The PDK used here is ASAP7 with modified .lib files: the timing, capacitance and power values were changed, while the .lef, .gds and wire RC files are unchanged. All results below are for the modified .lib, and differ from what the original PDK gives.

--- config.mk ---
export PLATFORM = asap7
export DESIGN_NAME = fifo_ctrl
export DESIGN_NICKNAME = d
export VERILOG_FILES = /design/src/rtl/fifo_pkg.sv /design/src/rtl/fifo_regfile.sv /design/src/rtl/fifo_ctrl.sv
export SDC_FILE = /design/constraint.sdc
export NUM_CORES = 1
export LEC_CHECK = 0
export BC_NLDM_LIB_FILES = /design/modified/asap7sc7p5t_AO_RVT_FF_nldm_211120.lib /design/modified/asap7sc7p5t_INVBUF_RVT_FF_nldm_220122.lib /design/modified/asap7sc7p5t_OA_RVT_FF_nldm_211120.lib /design/modified/asap7sc7p5t_SIMPLE_RVT_FF_nldm_211120.lib /design/modified/asap7sc7p5t_SEQ_RVT_FF_nldm_220123.lib
export BUFFER_PORTS_ARGS = -buffer_cell BUFx2_ASAP7_75t_R
export CORE_UTILIZATION = 45
export CORNER = BC
export CTS_BUF_LIST = BUFx16f_ASAP7_75t_R
export CTS_CLUSTER_SIZE = 20
export DETAILED_ROUTE_END_ITERATION = 10
export SKIP_LAST_GASP = 1
export SYNTH_ARGS = -nofsm -noshare
export SYNTH_HDL_FRONTEND = slang
export SYNTH_SLANG_ARGS = --single-unit
--- constraint.sdc ---
# times in ps, capacitances in fF
create_clock -name clk -period 350 [get_ports clk]
set_clock_uncertainty 20 [all_clocks]
set_input_delay 52.5 -clock clk [delete_from_list [all_inputs] [get_ports clk]]
set_output_delay 52.5 -clock clk [all_outputs]
set_load 1 [all_outputs]
--- src/rtl/fifo_pkg.sv ---
// Shared defaults for the register-file FIFO and its pointer-width helper.
// Latency: n/a (constants and an elaboration-time function only).
// Backpressure: n/a.
package fifo_pkg;

    localparam int DEF_WIDTH = 8;
    localparam int DEF_DEPTH = 8;
    localparam int DEF_AFULL = 6;

    // Address width for a DEPTH-entry array; never narrower than one bit.
    function automatic int ptr_width(input int depth);
        return (depth > 1) ? $clog2(depth) : 1;
    endfunction

endpackage

--- src/rtl/fifo_regfile.sv ---
// DEPTH x WIDTH flop array with one synchronous write port and one async read port.
// Latency: write lands at the clock edge; read data is combinational from raddr.
// Backpressure: none; the controller owns all flow control. Contents are not reset.
module fifo_regfile
    import fifo_pkg::*;
#(
    parameter int WIDTH = DEF_WIDTH,
    parameter int DEPTH = DEF_DEPTH,
    localparam int AW   = ptr_width(DEPTH)
) (
    input  logic             clk,
    input  logic             we,
    input  logic [AW-1:0]    waddr,
    input  logic [WIDTH-1:0] wdata,
    input  logic [AW-1:0]    raddr,
    output logic [WIDTH-1:0] rdata
);

    logic [WIDTH-1:0] mem_q [DEPTH];

    // Capture the write word into the addressed entry; no reset on storage.
    always_ff @(posedge clk) begin
        if (we) begin
            mem_q[waddr] <= wdata;
        end
    end

    assign rdata = mem_q[raddr];

endmodule

--- src/rtl/fifo_ctrl.sv ---
// Pointer/flag controller for a flop-based FIFO with first-word fall-through output.
// Latency: a word pushed at edge N appears on rd_data with rd_valid from cycle N+1.
// Backpressure: wr_ready drops when full or in reset; rd_valid drops when empty.
module fifo_ctrl
    import fifo_pkg::*;
#(
    parameter int WIDTH = DEF_WIDTH,
    parameter int DEPTH = DEF_DEPTH,
    parameter int AFULL = DEF_AFULL,
    localparam int AW   = ptr_width(DEPTH)
) (
    input  logic             clk,
    input  logic             rst,
    input  logic             flush,
    input  logic             wr_valid,
    output logic             wr_ready,
    input  logic [WIDTH-1:0] wr_data,
    output logic             rd_valid,
    input  logic             rd_ready,
    output logic [WIDTH-1:0] rd_data,
    output logic             full,
    output logic             empty,
    output logic             almost_full,
    output logic [AW:0]      count
);

    localparam logic [AW:0] PTR_ONE = (AW+1)'(1);
    localparam logic [AW:0] AFULL_C = (AW+1)'(AFULL);

    // Pointers carry one extra wrap bit so full and empty are distinguishable
    // when the address bits coincide.
    logic [AW:0] wptr_q, wptr_d;
    logic [AW:0] rptr_q, rptr_d;

    logic        push;
    logic        pop;
    logic        full_w;
    logic        empty_w;
    logic [AW:0] count_w;

    // Flags come only from registered pointers, keeping wr_valid/rd_ready
    // off every combinational output path.
    assign empty_w = (wptr_q == rptr_q);
    assign full_w  = (wptr_q[AW] != rptr_q[AW]) && (wptr_q[AW-1:0] == rptr_q[AW-1:0]);
    assign count_w = wptr_q - rptr_q;

    assign full        = full_w;
    assign empty       = empty_w;
    assign count       = count_w;
    assign almost_full = (count_w >= AFULL_C);

    // rst gates wr_ready so a producer never sees acceptance during reset;
    // flush deliberately does not, it only discards state at the edge.
    assign wr_ready = ~full_w & ~rst;
    assign rd_valid = ~empty_w;

    assign push = wr_valid & wr_ready;
    assign pop  = rd_valid & rd_ready;

    // Next-state pointers: flush clears both and discards any handshake in the same cycle.
    always_comb begin
        wptr_d = wptr_q;
        rptr_d = rptr_q;
        if (flush) begin
            wptr_d = '0;
            rptr_d = '0;
        end else begin
            if (push) begin
                wptr_d = wptr_q + PTR_ONE;
            end
            if (pop) begin
                rptr_d = rptr_q + PTR_ONE;
            end
        end
    end

    // Pointer registers with synchronous reset.
    always_ff @(posedge clk) begin
        if (rst) begin
            wptr_q <= '0;
            rptr_q <= '0;
        end else begin
            wptr_q <= wptr_d;
            rptr_q <= rptr_d;
        end
    end

    // Storage: a word accepted alongside a flush is dropped, so the write is suppressed too.
    fifo_regfile #(
        .WIDTH (WIDTH),
        .DEPTH (DEPTH)
    ) u_regfile (
        .clk   (clk),
        .we    (push & ~flush),
        .waddr (wptr_q[AW-1:0]),
        .wdata (wr_data),
        .raddr (rptr_q[AW-1:0]),
        .rdata (rd_data)
    );

endmodule

--- asap7_excerpts/config.mk ---
# Some lines of asap7/config.mk
# The design's config.mk overrides what is set with ?=.
export DONT_USE_CELLS          = *x1p*_ASAP7* *xp*_ASAP7*
export DONT_USE_CELLS          += SDF* ICG*
export IO_PLACER_H             ?= M4
export IO_PLACER_V             ?= M5
export PLACE_DENSITY ?= 0.60
export MIN_ROUTING_LAYER       ?= M2
export MIN_CLK_ROUTING_LAYER   ?= M4
export MAX_ROUTING_LAYER       ?= M7
--- asap7_excerpts/tech.lef ---
# Some lines of asap7/lef/asap7_tech_1x_201209.lef
LAYER M1
  TYPE ROUTING ;
  DIRECTION VERTICAL ;
  PITCH 0.036 ;
  WIDTH 0.018 ;
END M1
LAYER M2
  TYPE ROUTING ;
  DIRECTION HORIZONTAL ;
  WIDTH 0.018 ;
  PITCH 0.045 0.036 ;
END M2
LAYER M3
  TYPE ROUTING ;
  DIRECTION VERTICAL ;
  PITCH 0.036 ;
  WIDTH 0.018 ;
END M3
LAYER M4
  TYPE ROUTING ;
  DIRECTION HORIZONTAL ;
  PITCH 0.048 ;
  WIDTH 0.024 ;
END M4
LAYER M5
  TYPE ROUTING ;
  DIRECTION VERTICAL ;
  PITCH 0.048 ;
  WIDTH 0.024 ;
END M5
LAYER M6
  TYPE ROUTING ;
  DIRECTION HORIZONTAL ;
  PITCH 0.064 ;
  WIDTH 0.032 ;
END M6
LAYER M7
  TYPE ROUTING ;
  DIRECTION VERTICAL ;
  PITCH 0.064 ;
  WIDTH 0.032 ;
  TYPE ROUTING ;
  DIRECTION VERTICAL ;
END M7
# Some lines of asap7/lef/asap7sc7p5t_28_R_1x_220121a.lef
SITE asap7sc7p5t
  CLASS CORE ;
  SIZE 0.054 BY 0.270 ;
END asap7sc7p5t
--- asap7_excerpts/setRC.tcl ---
# Some lines of asap7/setRC.tcl
# Resistance in kohm and capacitance in fF, per um of wire. Final timing uses extracted values instead.
set_layer_rc -layer M2 -resistance 4.62311E-02 -capacitance 1.84542E-01
set_layer_rc -layer M3 -resistance 3.63251E-02 -capacitance 1.53955E-01
set_layer_rc -layer M4 -resistance 2.03083E-02 -capacitance 1.89434E-01
set_layer_rc -layer M5 -resistance 1.93005E-02 -capacitance 1.71593E-01
set_layer_rc -layer M6 -resistance 1.18619E-02 -capacitance 1.76146E-01
set_layer_rc -layer M7 -resistance 1.25311E-02 -capacitance 1.47030E-01
set_wire_rc -signal -resistance 3.23151E-02 -capacitance 1.73323E-01
set_wire_rc -clock -resistance 5.13971E-02 -capacitance 1.44549E-01
--- asap7_excerpts/modified/cells.lib ---
/* modified .lib: these are not the original PDK's values */
/* Excerpt of the modified library that the flow read. It holds, for a selection of cell families,
   the type with the most total area after synthesis. Some cells of the worst setup path after
   layout are included. Some of that path's arcs have their delay table, with only the index points
   near the path's slews and loads. Of an arc's conditions, only those that set its delay on the
   path are kept. The other tables are samples, cut to their first index points. All files have the
   units and conditions of the first. Other cells, attributes and tables are omitted. */
/* /design/modified/asap7sc7p5t_AO_RVT_FF_nldm_211120.lib (modified) */
library (asap7sc7p5t_AO_RVT_FF_nldm_211120) {
  delay_model : table_lookup;
  capacitive_load_unit (1,ff);
  leakage_power_unit : "1pW";
  time_unit : "1ps";
  voltage_unit : "1V";
  nom_voltage : 0.77;
  lu_table_template (delay_template_7x7_x1) {
    variable_1 : input_net_transition;
    variable_2 : total_output_net_capacitance;
  }
  power_lut_template (power_template_7x7_x1) {
    variable_1 : input_transition_time;
    variable_2 : total_output_net_capacitance;
  }
  cell (AO21x1_ASAP7_75t_R) {
    area : 0.08748;
    leakage_power () {
      value : 104.159;
    }
    pin (Y) {
      direction : output;
      function : "(A1 * A2) + (B)";
      timing () {
        related_pin : "B";
        timing_sense : positive_unate;
        timing_type : combinational;
        when : "(!A1 * A2)";
        cell_fall (delay_template_7x7_x1) {
          index_1 ("5, 10");
          index_2 ("0.72, 1.44, 2.88");
          values ( \
            "10.4901, 12.0182, 14.6729", \
            "11.2705, 12.7998, 15.4466" \
          );
        }
      }
      internal_power () {
        related_pin : "B";
        when : "(!A1 * !A2)";
        rise_power (power_template_7x7_x1) {
          index_1 ("5, 10, 20");
          index_2 ("0.72, 1.44");
          values ( \
            "0.149476, 0.156508", \
            "0.142298, 0.148085", \
            "0.138096, 0.143341" \
          );
        }
      }
    }
    pin (A1) {
      direction : input;
      capacitance : 0.452606;
    }
    pin (A2) {
      direction : input;
      capacitance : 0.462946;
    }
    pin (B) {
      direction : input;
      capacitance : 0.463158;
    }
  }
}
/* /design/modified/asap7sc7p5t_INVBUF_RVT_FF_nldm_220122.lib (modified) */
library (asap7sc7p5t_INVBUF_RVT_FF_nldm_211120) {
  lu_table_template (delay_template_7x7_x1) {
    variable_1 : input_net_transition;
    variable_2 : total_output_net_capacitance;
  }
  cell (BUFx2_ASAP7_75t_R) {
    area : 0.0729;
    leakage_power () {
      value : 86.1088;
    }
    pin (Y) {
      direction : output;
      function : "A";
      timing () {
        related_pin : "A";
        timing_sense : positive_unate;
        timing_type : combinational;
        cell_fall (delay_template_7x7_x1) {
          index_1 ("5, 10");
          index_2 ("1.44, 2.88, 5.76");
          values ( \
            "11.7877, 13.7328, 17.0905", \
            "13.229, 15.1757, 18.5075" \
          );
        }
      }
    }
    pin (A) {
      direction : input;
      capacitance : 0.421241;
    }
  }
  cell (INVx1_ASAP7_75t_R) {
    area : 0.04374;
    leakage_power () {
      value : 57.4045;
    }
    pin (Y) {
      direction : output;
      function : "!A";
      timing () {
        related_pin : "A";
        timing_sense : negative_unate;
        timing_type : combinational;
        cell_fall (delay_template_7x7_x1) {
          index_1 ("80, 160");
          index_2 ("1.44, 2.88, 5.76, 11.52");
          values ( \
            "10.2455, 14.893, 22.0887, 32.8817", \
            "12.775, 19.011, 28.4231, 43.0518" \
          );
        }
      }
    }
    pin (A) {
      direction : input;
      capacitance : 0.676879;
    }
  }
}
/* /design/modified/asap7sc7p5t_OA_RVT_FF_nldm_211120.lib (modified) */
library (asap7sc7p5t_OA_RVT_FF_nldm_211120) {
  lu_table_template (delay_template_7x7_x1) {
    variable_1 : input_net_transition;
    variable_2 : total_output_net_capacitance;
  }
  cell (OA211x2_ASAP7_75t_R) {
    area : 0.11664;
    leakage_power () {
      value : 140.634;
    }
    pin (Y) {
      direction : output;
      function : "(A1 * B * C) + (A2 * B * C)";
      timing () {
        related_pin : "C";
        timing_sense : positive_unate;
        timing_type : combinational;
        when : "(A1 * A2 * B)";
        cell_fall (delay_template_7x7_x1) {
          index_1 ("10, 20, 40");
          index_2 ("1.44, 2.88");
          values ( \
            "15.7688, 17.3736", \
            "17.5732, 19.1806", \
            "21.4753, 23.0838" \
          );
        }
      }
    }
    pin (A1) {
      direction : input;
      capacitance : 0.35717;
    }
    pin (A2) {
      direction : input;
      capacitance : 0.376477;
    }
    pin (B) {
      direction : input;
      capacitance : 0.288431;
    }
    pin (C) {
      direction : input;
      capacitance : 0.295192;
    }
  }
}
/* /design/modified/asap7sc7p5t_SIMPLE_RVT_FF_nldm_211120.lib (modified) */
library (asap7sc7p5t_SIMPLE_RVT_FF_nldm_250407) {
  lu_table_template (delay_template_7x7) {
    variable_1 : input_net_transition;
    variable_2 : total_output_net_capacitance;
  }
  power_lut_template (power_template_7x7) {
    variable_1 : input_transition_time;
    variable_2 : total_output_net_capacitance;
  }
  cell (AND3x1_ASAP7_75t_R) {
    area : 0.08748;
    cell_leakage_power : 83.827;
    leakage_power () {
      value : 83.827;
    }
    pin (Y) {
      direction : output;
      function : "(A * B * C)";
      timing () {
        related_pin : "A";
        timing_sense : positive_unate;
        timing_type : combinational;
        cell_rise (delay_template_7x7) {
          index_1 ("5, 10");
          index_2 ("0.72, 1.44, 2.88");
          values ( \
            "16.1947, 18.8268, 23.3212", \
            "17.4858, 20.1032, 24.5907" \
          );
        }
      }
      internal_power () {
        related_pin : "C";
        rise_power (power_template_7x7) {
          index_1 ("5, 10");
          index_2 ("0.72, 1.44");
          values ( \
            "0.369367, 0.379398", \
            "0.358476, 0.368399" \
          );
        }
      }
    }
    pin (A) {
      direction : input;
      capacitance : 0.627189;
    }
    pin (B) {
      direction : input;
      capacitance : 0.587949;
    }
    pin (C) {
      direction : input;
      capacitance : 0.6196;
    }
  }
  cell (FAx1_ASAP7_75t_R) {
    area : 0.20412;
    cell_leakage_power : 162.882;
    leakage_power () {
      value : 162.882;
    }
    pin (CON) {
      direction : output;
      function : "(!A * !B) + (!A * !CI) + (!B * !CI)";
      timing () {
        related_pin : "A";
        timing_sense : negative_unate;
        timing_type : combinational;
        cell_rise (delay_template_7x7) {
          index_1 ("5, 10, 20");
          index_2 ("0.72, 1.44");
          values ( \
            "8.00628, 10.1608", \
            "8.77823, 10.94", \
            "10.1903, 12.352" \
          );
        }
      }
    }
    pin (SN) {
      direction : output;
      function : "(A * B * !CI) + (A * !B * CI) + (!A * B * CI) + (!A * !B * !CI)";
    }
    pin (A) {
      direction : input;
      capacitance : 1.67549;
    }
    pin (B) {
      direction : input;
      capacitance : 1.83842;
    }
    pin (CI) {
      direction : input;
      capacitance : 1.35406;
    }
  }
  cell (NAND2x1_ASAP7_75t_R) {
    area : 0.08748;
    cell_leakage_power : 69.3717;
    leakage_power () {
      value : 69.3717;
    }
    pin (Y) {
      direction : output;
      function : "(!A) + (!B)";
      timing () {
        related_pin : "A";
        timing_sense : negative_unate;
        timing_type : combinational;
        cell_rise (delay_template_7x7) {
          index_1 ("5, 10, 20");
          index_2 ("0.72, 1.44, 2.88");
          values ( \
            "7.28964, 9.17177, 12.8303", \
            "8.83034, 10.7237, 14.4072", \
            "11.5566, 13.8094, 17.6382" \
          );
        }
      }
    }
    pin (A) {
      direction : input;
      capacitance : 1.0574;
    }
    pin (B) {
      direction : input;
      capacitance : 1.05894;
    }
  }
  cell (NOR2x1_ASAP7_75t_R) {
    area : 0.08748;
    cell_leakage_power : 81.6538;
    leakage_power () {
      value : 81.6538;
    }
    pin (Y) {
      direction : output;
      function : "(!A * !B)";
      timing () {
        related_pin : "A";
        timing_sense : negative_unate;
        timing_type : combinational;
        cell_rise (delay_template_7x7) {
          index_1 ("5, 10");
          index_2 ("0.72, 1.44, 2.88");
          values ( \
            "3.77544, 4.82658, 6.88248", \
            "4.45359, 5.53828, 7.60447" \
          );
        }
      }
    }
    pin (A) {
      direction : input;
      capacitance : 0.751714;
    }
    pin (B) {
      direction : input;
      capacitance : 0.761891;
    }
  }
  cell (OR3x1_ASAP7_75t_R) {
    area : 0.08748;
    cell_leakage_power : 104.842;
    leakage_power () {
      value : 104.842;
    }
    pin (Y) {
      direction : output;
      function : "(A) + (B) + (C)";
      timing () {
        related_pin : "A";
        timing_sense : positive_unate;
        timing_type : combinational;
        cell_rise (delay_template_7x7) {
          index_1 ("5, 10, 20");
          index_2 ("0.72, 1.44, 2.88");
          values ( \
            "7.68886, 9.2909, 12.2937", \
            "8.77199, 10.3761, 13.3846", \
            "10.2515, 11.8786, 14.9284" \
          );
        }
      }
    }
    pin (A) {
      direction : input;
      capacitance : 0.614473;
    }
    pin (B) {
      direction : input;
      capacitance : 0.576396;
    }
    pin (C) {
      direction : input;
      capacitance : 0.607492;
    }
  }
  cell (XNOR2x2_ASAP7_75t_R) {
    area : 0.16038;
    cell_leakage_power : 135.841;
    leakage_power () {
      value : 135.841;
    }
    pin (Y) {
      direction : output;
      function : "(A * B) + (!A * !B)";
      timing () {
        related_pin : "A";
        timing_sense : non_unate;
        timing_type : combinational;
        cell_rise (delay_template_7x7) {
          index_1 ("5, 10");
          index_2 ("1.44, 2.88, 5.76");
          values ( \
            "19.2838, 21.3925, 25.1784", \
            "20.3584, 22.4721, 26.2541" \
          );
        }
      }
    }
    pin (A) {
      direction : input;
      capacitance : 0.746746;
    }
    pin (B) {
      direction : input;
      capacitance : 0.699895;
    }
  }
}
/* /design/modified/asap7sc7p5t_SEQ_RVT_FF_nldm_220123.lib (modified) */
library (asap7sc7p5t_SEQ_RVT_FF_nldm_220123) {
  lu_table_template (delay_template_7x7) {
    variable_1 : input_net_transition;
    variable_2 : total_output_net_capacitance;
  }
  power_lut_template (passive_power_template_7x1) {
    variable_1 : input_transition_time;
  }
  cell (DFFHQNx1_ASAP7_75t_R) {
    area : 0.2916;
    leakage_power () {
      value : 180.838;
    }
    pin (QN) {
      direction : output;
      function : "IQN";
      timing () {
        related_pin : "CLK";
        timing_sense : non_unate;
        timing_type : rising_edge;
        cell_rise (delay_template_7x7) {
          index_1 ("5, 10, 20");
          index_2 ("11.52, 23.04, 46.08");
          values ( \
            "45.2972, 65.6694, 106.069", \
            "46.3511, 66.7156, 107.108", \
            "48.0697, 68.4405, 108.839" \
          );
        }
      }
    }
    pin (CLK) {
      direction : input;
      capacitance : 0.475029;
      internal_power () {
        when : "(!D * !QN)";
        fall_power (passive_power_template_7x1) {
          index_1 ("5, 10, 20");
          values ( \
            "0.664244, 0.658882, 0.65411" \
          );
        }
      }
    }
    pin (D) {
      direction : input;
      capacitance : 0.565429;
    }
    ff (IQN,IQNN) {
      clocked_on : "CLK";
      next_state : "!D";
    }
  }
}
The following results are with the modified .lib, not the original.
# --- After elaboration in Yosys (flattened, before gate mapping) ---
# Memory sizes are Yosys's and may differ from the RTL's. A register that Yosys moved wholly into a read port is not among the register bits.
# Cells that the tools add are included.
op_classes:
  n_addsub: 3
  order_cmp: 1
  n_eq_ne: 3
  muxes: 4
  bitwise_logic: 8
  reduce_logical: 2
ops:
  columns: ["cell", "n"]
  rows:
  - ["4-bit by 1-bit adder with 4-bit output (second input constant)", 2]
  - ["3-bit 2-to-1 mux", 2]
  - ["1-bit AND", 4]
  - ["4-bit equality test", 1]
  - ["4-bit by 3-bit greater-or-equal comparator with 1-bit output (second input constant)", 1]
  - ["1-bit inverter", 4]
  - ["4-bit subtractor", 1]
  - ["3-bit equality test", 1]
  - ["1-bit 2-to-1 mux", 2]
  - ["2-bit OR reduction", 1]
  - ["1-bit logical AND", 1]
  - ["1-bit != test", 1]
word_totals:
  ff_bits: 8
  ramBits: 64
  in_bits: 13
  output_inout_bits: 17
  word_cells: 24
  memories: 1
mem_list:
  columns: ["memory", "depth", "width", "rd", "rd_clocked_by_memory_dff", "write_ports", "line_no", "rtl"]
  rows:
  - ["u_regfile.mem_q", 8, 8, 1, 1, 1, "fifo_regfile.sv:19", "logic [WIDTH-1:0] mem_q [DEPTH];"]

# --- Logic depth before layout (Yosys ltp) ---
depth:
  depth_word: 8
  mapped_depth: 9
  ltp_nobuf: 6

# --- By module ---
# A second synthesis with hierarchy kept.
unflattened:
  hier_cells: 419
  hier_area_um2: 53.407
modules_own_cells:
  columns: ["mod", "instances", "cells_per_inst", "area_per_inst_um2", "seq_area_each_um2"]
  rows:
  - ["fifo_regfile", 1, 350, 44.848, 18.662]
  - ["fifo_ctrl", 1, 69, 8.558, 2.333]

# --- Worst setup path before layout ---
# OpenSTA, ideal clock, no wires.
synth_path:
  kind: "register to output"
  start: "register wptr_q[2]"
  end: "output port wr_ready"
  arrival_ps: 131.0
  required_time_ps: 277.5
  slack_ps: 146.5
  stages_incl_launch_ff: 8
  n_path_buf: 4
  path_cell_list: "DFFHQNx1 BUFx3 XOR2x2 OR4x1 BUFx6f BUFx12f BUFx12f AND2x2"
synth_via:
  elab_chain_len: 4
synth_rtl:
  columns: ["item", "line_no", "rtl"]
  rows:
  - ["from (decl)", "fifo_ctrl.sv:32", "logic [AW:0] wptr_q, wptr_d;"]
  - ["from (signal assigned)", "fifo_ctrl.sv:83", "wptr_q <= wptr_d;"]
  - ["3-bit equality test", "fifo_ctrl.sv:44", "assign full_w = (wptr_q[AW] != rptr_q[AW]) && (wptr_q[AW-1:0] == rptr_q[AW-1:0]);"]
  - ["1-bit logical AND", "fifo_ctrl.sv:44", null]
  - ["1-bit inverter", "fifo_ctrl.sv:54", "assign wr_ready = ~full_w & ~rst;"]
  - ["1-bit AND", "fifo_ctrl.sv:54", null]
  - ["to (decl)", "fifo_ctrl.sv:16", "output logic wr_ready,"]
# No other way between the ends.

# --- Use of the excerpt's cells after synthesis ---
synth_cell_usage:
  columns: ["lib_cell", "n", "area_um2"]
  rows:
  - ["DFFHQNx1", 75, 21.870]
  - ["AO21x1", 69, 6.036]
  - ["AND3x1", 56, 4.899]
  - ["INVx1", 77, 3.368]
  - ["OA211x2", 24, 2.799]
  - ["BUFx2", 38, 2.770]
  - ["NAND2x1", 31, 2.712]
  - ["NOR2x1", 13, 1.137]
  - ["OR3x1", 11, 0.962]
  - ["XNOR2x2", 4, 0.642]
  - ["FAx1", 2, 0.408]
  - ["types not in the excerpt (18)", 86, 9.914]
  - ["total", 486, 57.518]

# --- Cell delays on the worst setup path of the routed design ---
# Loads are pin plus wire capacitance. Wire resistance can move a delay away from a plain table lookup.
layout_path_start:
  kind: "register to output"
  launch_clk_at_ps: 30.6
layout_arcs:
  columns: ["lib_cell", "pins", "edges", "wire_delay_in_ps", "input_slew_ps", "output_load_fF", "cell_delay_ps"]
  rows:
  - ["DFFHQNx1", "CLK to QN", "rise to rise", 0.0, 8.0, 31.68, 75.3]
  - ["INVx1", "A to Y", "rise to fall", 9.6, 142.6, 3.62, 20.2]
  - ["OA211x2", "C to Y", "fall to fall", 0.2, 28.7, 0.76, 18.5]
  - ["AO21x1", "B to Y", "fall to fall", 0.1, 6.2, 0.65, 10.5]
  - ["OA21x2", "A2 to Y", "fall to fall", 0.1, 6.5, 0.79, 8.9]
  - ["BUFx2", "A to Y", "fall to fall", 0.1, 3.7, 1.25, 11.1]
layout_path_end:
  arrival_ps: 185.4
  required_time_ps: 277.5
  slack_ps: 92.1

The following results are with the modified .lib, not the original.
==> flow_summary.ini <==
[worst_setup_path]
path_delay_family = flip-flops
rr_worst_depth = 5
cp.buffers_inverters = 2
rr_endpoint = u_regfile.mem_q[5][1]
cp_slowest_cell = DFFHQNx1
crit_type = reg2out
crit_path_end_kind = output pin
cp_max_fo = 41
cp-start-kind = register
max_stage_delay_ps = 75
worstPathArrival_ps = 185
r2r_start = wptr_q[2]
critPathRequiredTime_ps = 278
crit_chain = INVx1, OA211x2, AO21x1, OA21x2, BUFx2
r2r_slack_ps = 121

[routing]
wl_um = 1184
wl_m4_um = 96
wl_m2_um = 508
vias = 3966
dr.pass1.iters = 3
drtIter0Drc = 65
drc = 0
wl_per_cell_um = 2.092
dr_wl_m3_um = 557
ant_nets = 0
post_drt_via_cell_ratio = 7.007

[floorplanning]
coreArea_um2 = 124.3
design.die.area_um2 = 177.0
ios = 30
start_util_pct = 46.26
die_x_um = 13.31
rows = 41
die_h_um = 13.31

[final_layout]
post-route-util_pct = 49.94
multi_input_area_um2 = 27.70
drive_above_1_share_pct = 23.97
fin_cells = 566
ff_latch_area_um2 = 21.87
syn2layout_area_growth_pct = 7.960
nFillCells = 696
fin_nets = 494
layout_common_cells = INVx1 (78), DFFHQNx1 (75), AO21x1 (69), AND3x1 (56), NAND2x1 (31)
final_common_cell = INVx1
n_antenna_cell = 0

[clock_network]
cts_resized = 0
cts_hold_buf = 0
cts_buffers = 9
cts_tree = built
cts_root_buf = BUFx16f
cts.sinks = 75
cts.htree.levels = 3
cts_setup_buffers = 0
cts_max_path_buffers = 2
clock_latency_ps = 31
clkTransAtPathRegs_ps = 8

[pwr]
seq_power_share_pct = 39.7
leakage_nw = 52.04
power_frac_comb_pct = 10.5
power_uw = 826.5
swShare_pct = 21.21
intPower_uw = 651.1
p_clk_share_pct = 49.9
ir_drop_v = 0.009074
power.switching_uw = 175.3
p_per_area_nw_per_um2 = 13310

[flow_run]
drv_cap = 0

[placed_design]
place_inst = 550
gp_congestion = 0.5385
port_buffers = 29
dp_slack_ps = 127.7
hpwl_um = 814.2

[sta]
rsz0062_at_grt = no
finalSetupTns_ps = 0
final.min_clock_period_ps = 257.9
hold_viol_final = 0
period_share_pct = 73.67
slew_viol_final = 0
tightestPinTransition_ps = 145.0
setup_ws_ps = 92.14
relSlewSlack_pct = 54.68
fmax_ghz = 3.878
setup_viol = 0

[logic_synthesis]
yosys.cell_types.count = 29
synth-seq-cells = 75
avgSynthCellArea_um2 = 0.1183
ys_warn_count = 1
synthCells = 486
synthesis.area_um2 = 57.52
synth_nets = 501
yosysSeqAreaShare_pct = 38.02

[global_route]
grt_max_degree = 73
grt_pass1_wl_um = 1817
grt-ovfl-total = 0
grt_pass1_vias = 3474
grt_usage_pct = 8.202

[worst_hold_path]
hold_path_end = u_regfile.mem_q[4][0]
min_from = u_regfile.mem_q[4][0]
hold_class = reg2reg
hold_depth = 2

[status]
status = completed
==> layer usage <==
layer,part of all wire (%),vias up,track usage (%)
M3,47,195,15.47
M6,0,0,0
M4,8.1,24,2.797
M2,43,2155,20.00
M5,1.9,0,2.018
M1,-,1592,-
M7,0,-,0
==> how the worst max path moves through the flow <==
stage	startpoint	to	slack (ps)	cells after the start
after global routing	register	rd_data[7]	84	5
final	register	rd_data[4]	92	5
after detailed placement	register	rd_data[4]	128	5
after floorplan	wptr_q[2]	wr_ready	146	7
after global placement	register	rd_data[2]	130	5
after CTS	register	rd_data[4]	95	5
==> cell type report <==
cell class | count | share of cell area, %
Timing Repair Buffer | 30 | 3.639
Multi-Input combinational cell | 284 | 44.61
Sequential cell | 75 | 35.22
Tap cell | 82 | 3.851
Inverter | 79 | 5.612
Clock buffer | 13 | 6.715
Clock inverter | 3 | 0.3522
==> cells in the mapped netlist <==
cell type / number / area (um^2)
AND2x2: 5 / 0.4374
AND3x1: 56 / 4.899
AND4x1: 22 / 2.245
AND5x1: 4 / 0.4666
AO21x1: 69 / 6.036
AO21x2: 19 / 1.939
AOI21x1: 1 / 0.1166
BUFx12f: 4 / 1.050
BUFx2: 38 / 2.770
BUFx3: 4 / 0.3499
BUFx6f: 2 / 0.2916
DFFHQNx1: 75 / 21.87
FAx1: 2 / 0.4082
INVx1: 77 / 3.368
INVx2: 2 / 0.1166
NAND2x1: 31 / 2.712
NAND2x2: 4 / 0.5832
NAND3x1: 2 / 0.3208
NOR2x1: 13 / 1.137
OA211x2: 24 / 2.799
OA21x2: 9 / 0.9185
OAI21x1: 1 / 0.1166
OR2x2: 1 / 0.08748
OR3x1: 11 / 0.9623
OR4x1: 1 / 0.1021
OR5x1: 1 / 0.1166
XNOR2x1: 1 / 0.1750
XNOR2x2: 4 / 0.6415
XOR2x2: 3 / 0.4811
==> flip-flops by register name (all words and copies together), names as in the netlist, named ones only <==
register / cells
rptr_q: 4
wptr_q: 4
u_regfile.mem_q: 64
==> stage by stage <==
step | hold slack, ps | instance area [um^2]
2_1_floorplan | 7.282 | 57.52
3_3_place_gp | 7.961 | 57.71
3_5_place_dp | 7.791 | 57.71
4_1_cts | 8.182 | 62.10
5_1_grt | 9.326 | 62.10
6_report | 8.252 | 62.10
==> cell families after synthesis <==
kind of cell    Yosys count  synth area share [%]
simple gates            151                 24.46
buf+inv                 127                 13.81
compound gates          123                 20.74
flops                    75                 38.02
xor+xnor                  8                 2.256
fa+ha+maj                 2                0.7098
==> worst min-delay path, cell delays in order, from the launching register on <==
cell and delay [ps]:
DFFHQNx1 22, INVx1 3, AO21x1 9
==> power by group through the flow <==
stage	clock (mW)	sequential, mW	combinational (mW)
2_1_floorplan	0	0.332	0.0777
3_3_place_gp	0	0.334	0.0863
3_5_place_dp	0	0.334	0.0863
4_1_cts	0.415	0.328	0.0866
5_1_grt	0.425	0.328	0.0903
6_report	0.412	0.328	0.0865
(Power assumes the default switching activity.)
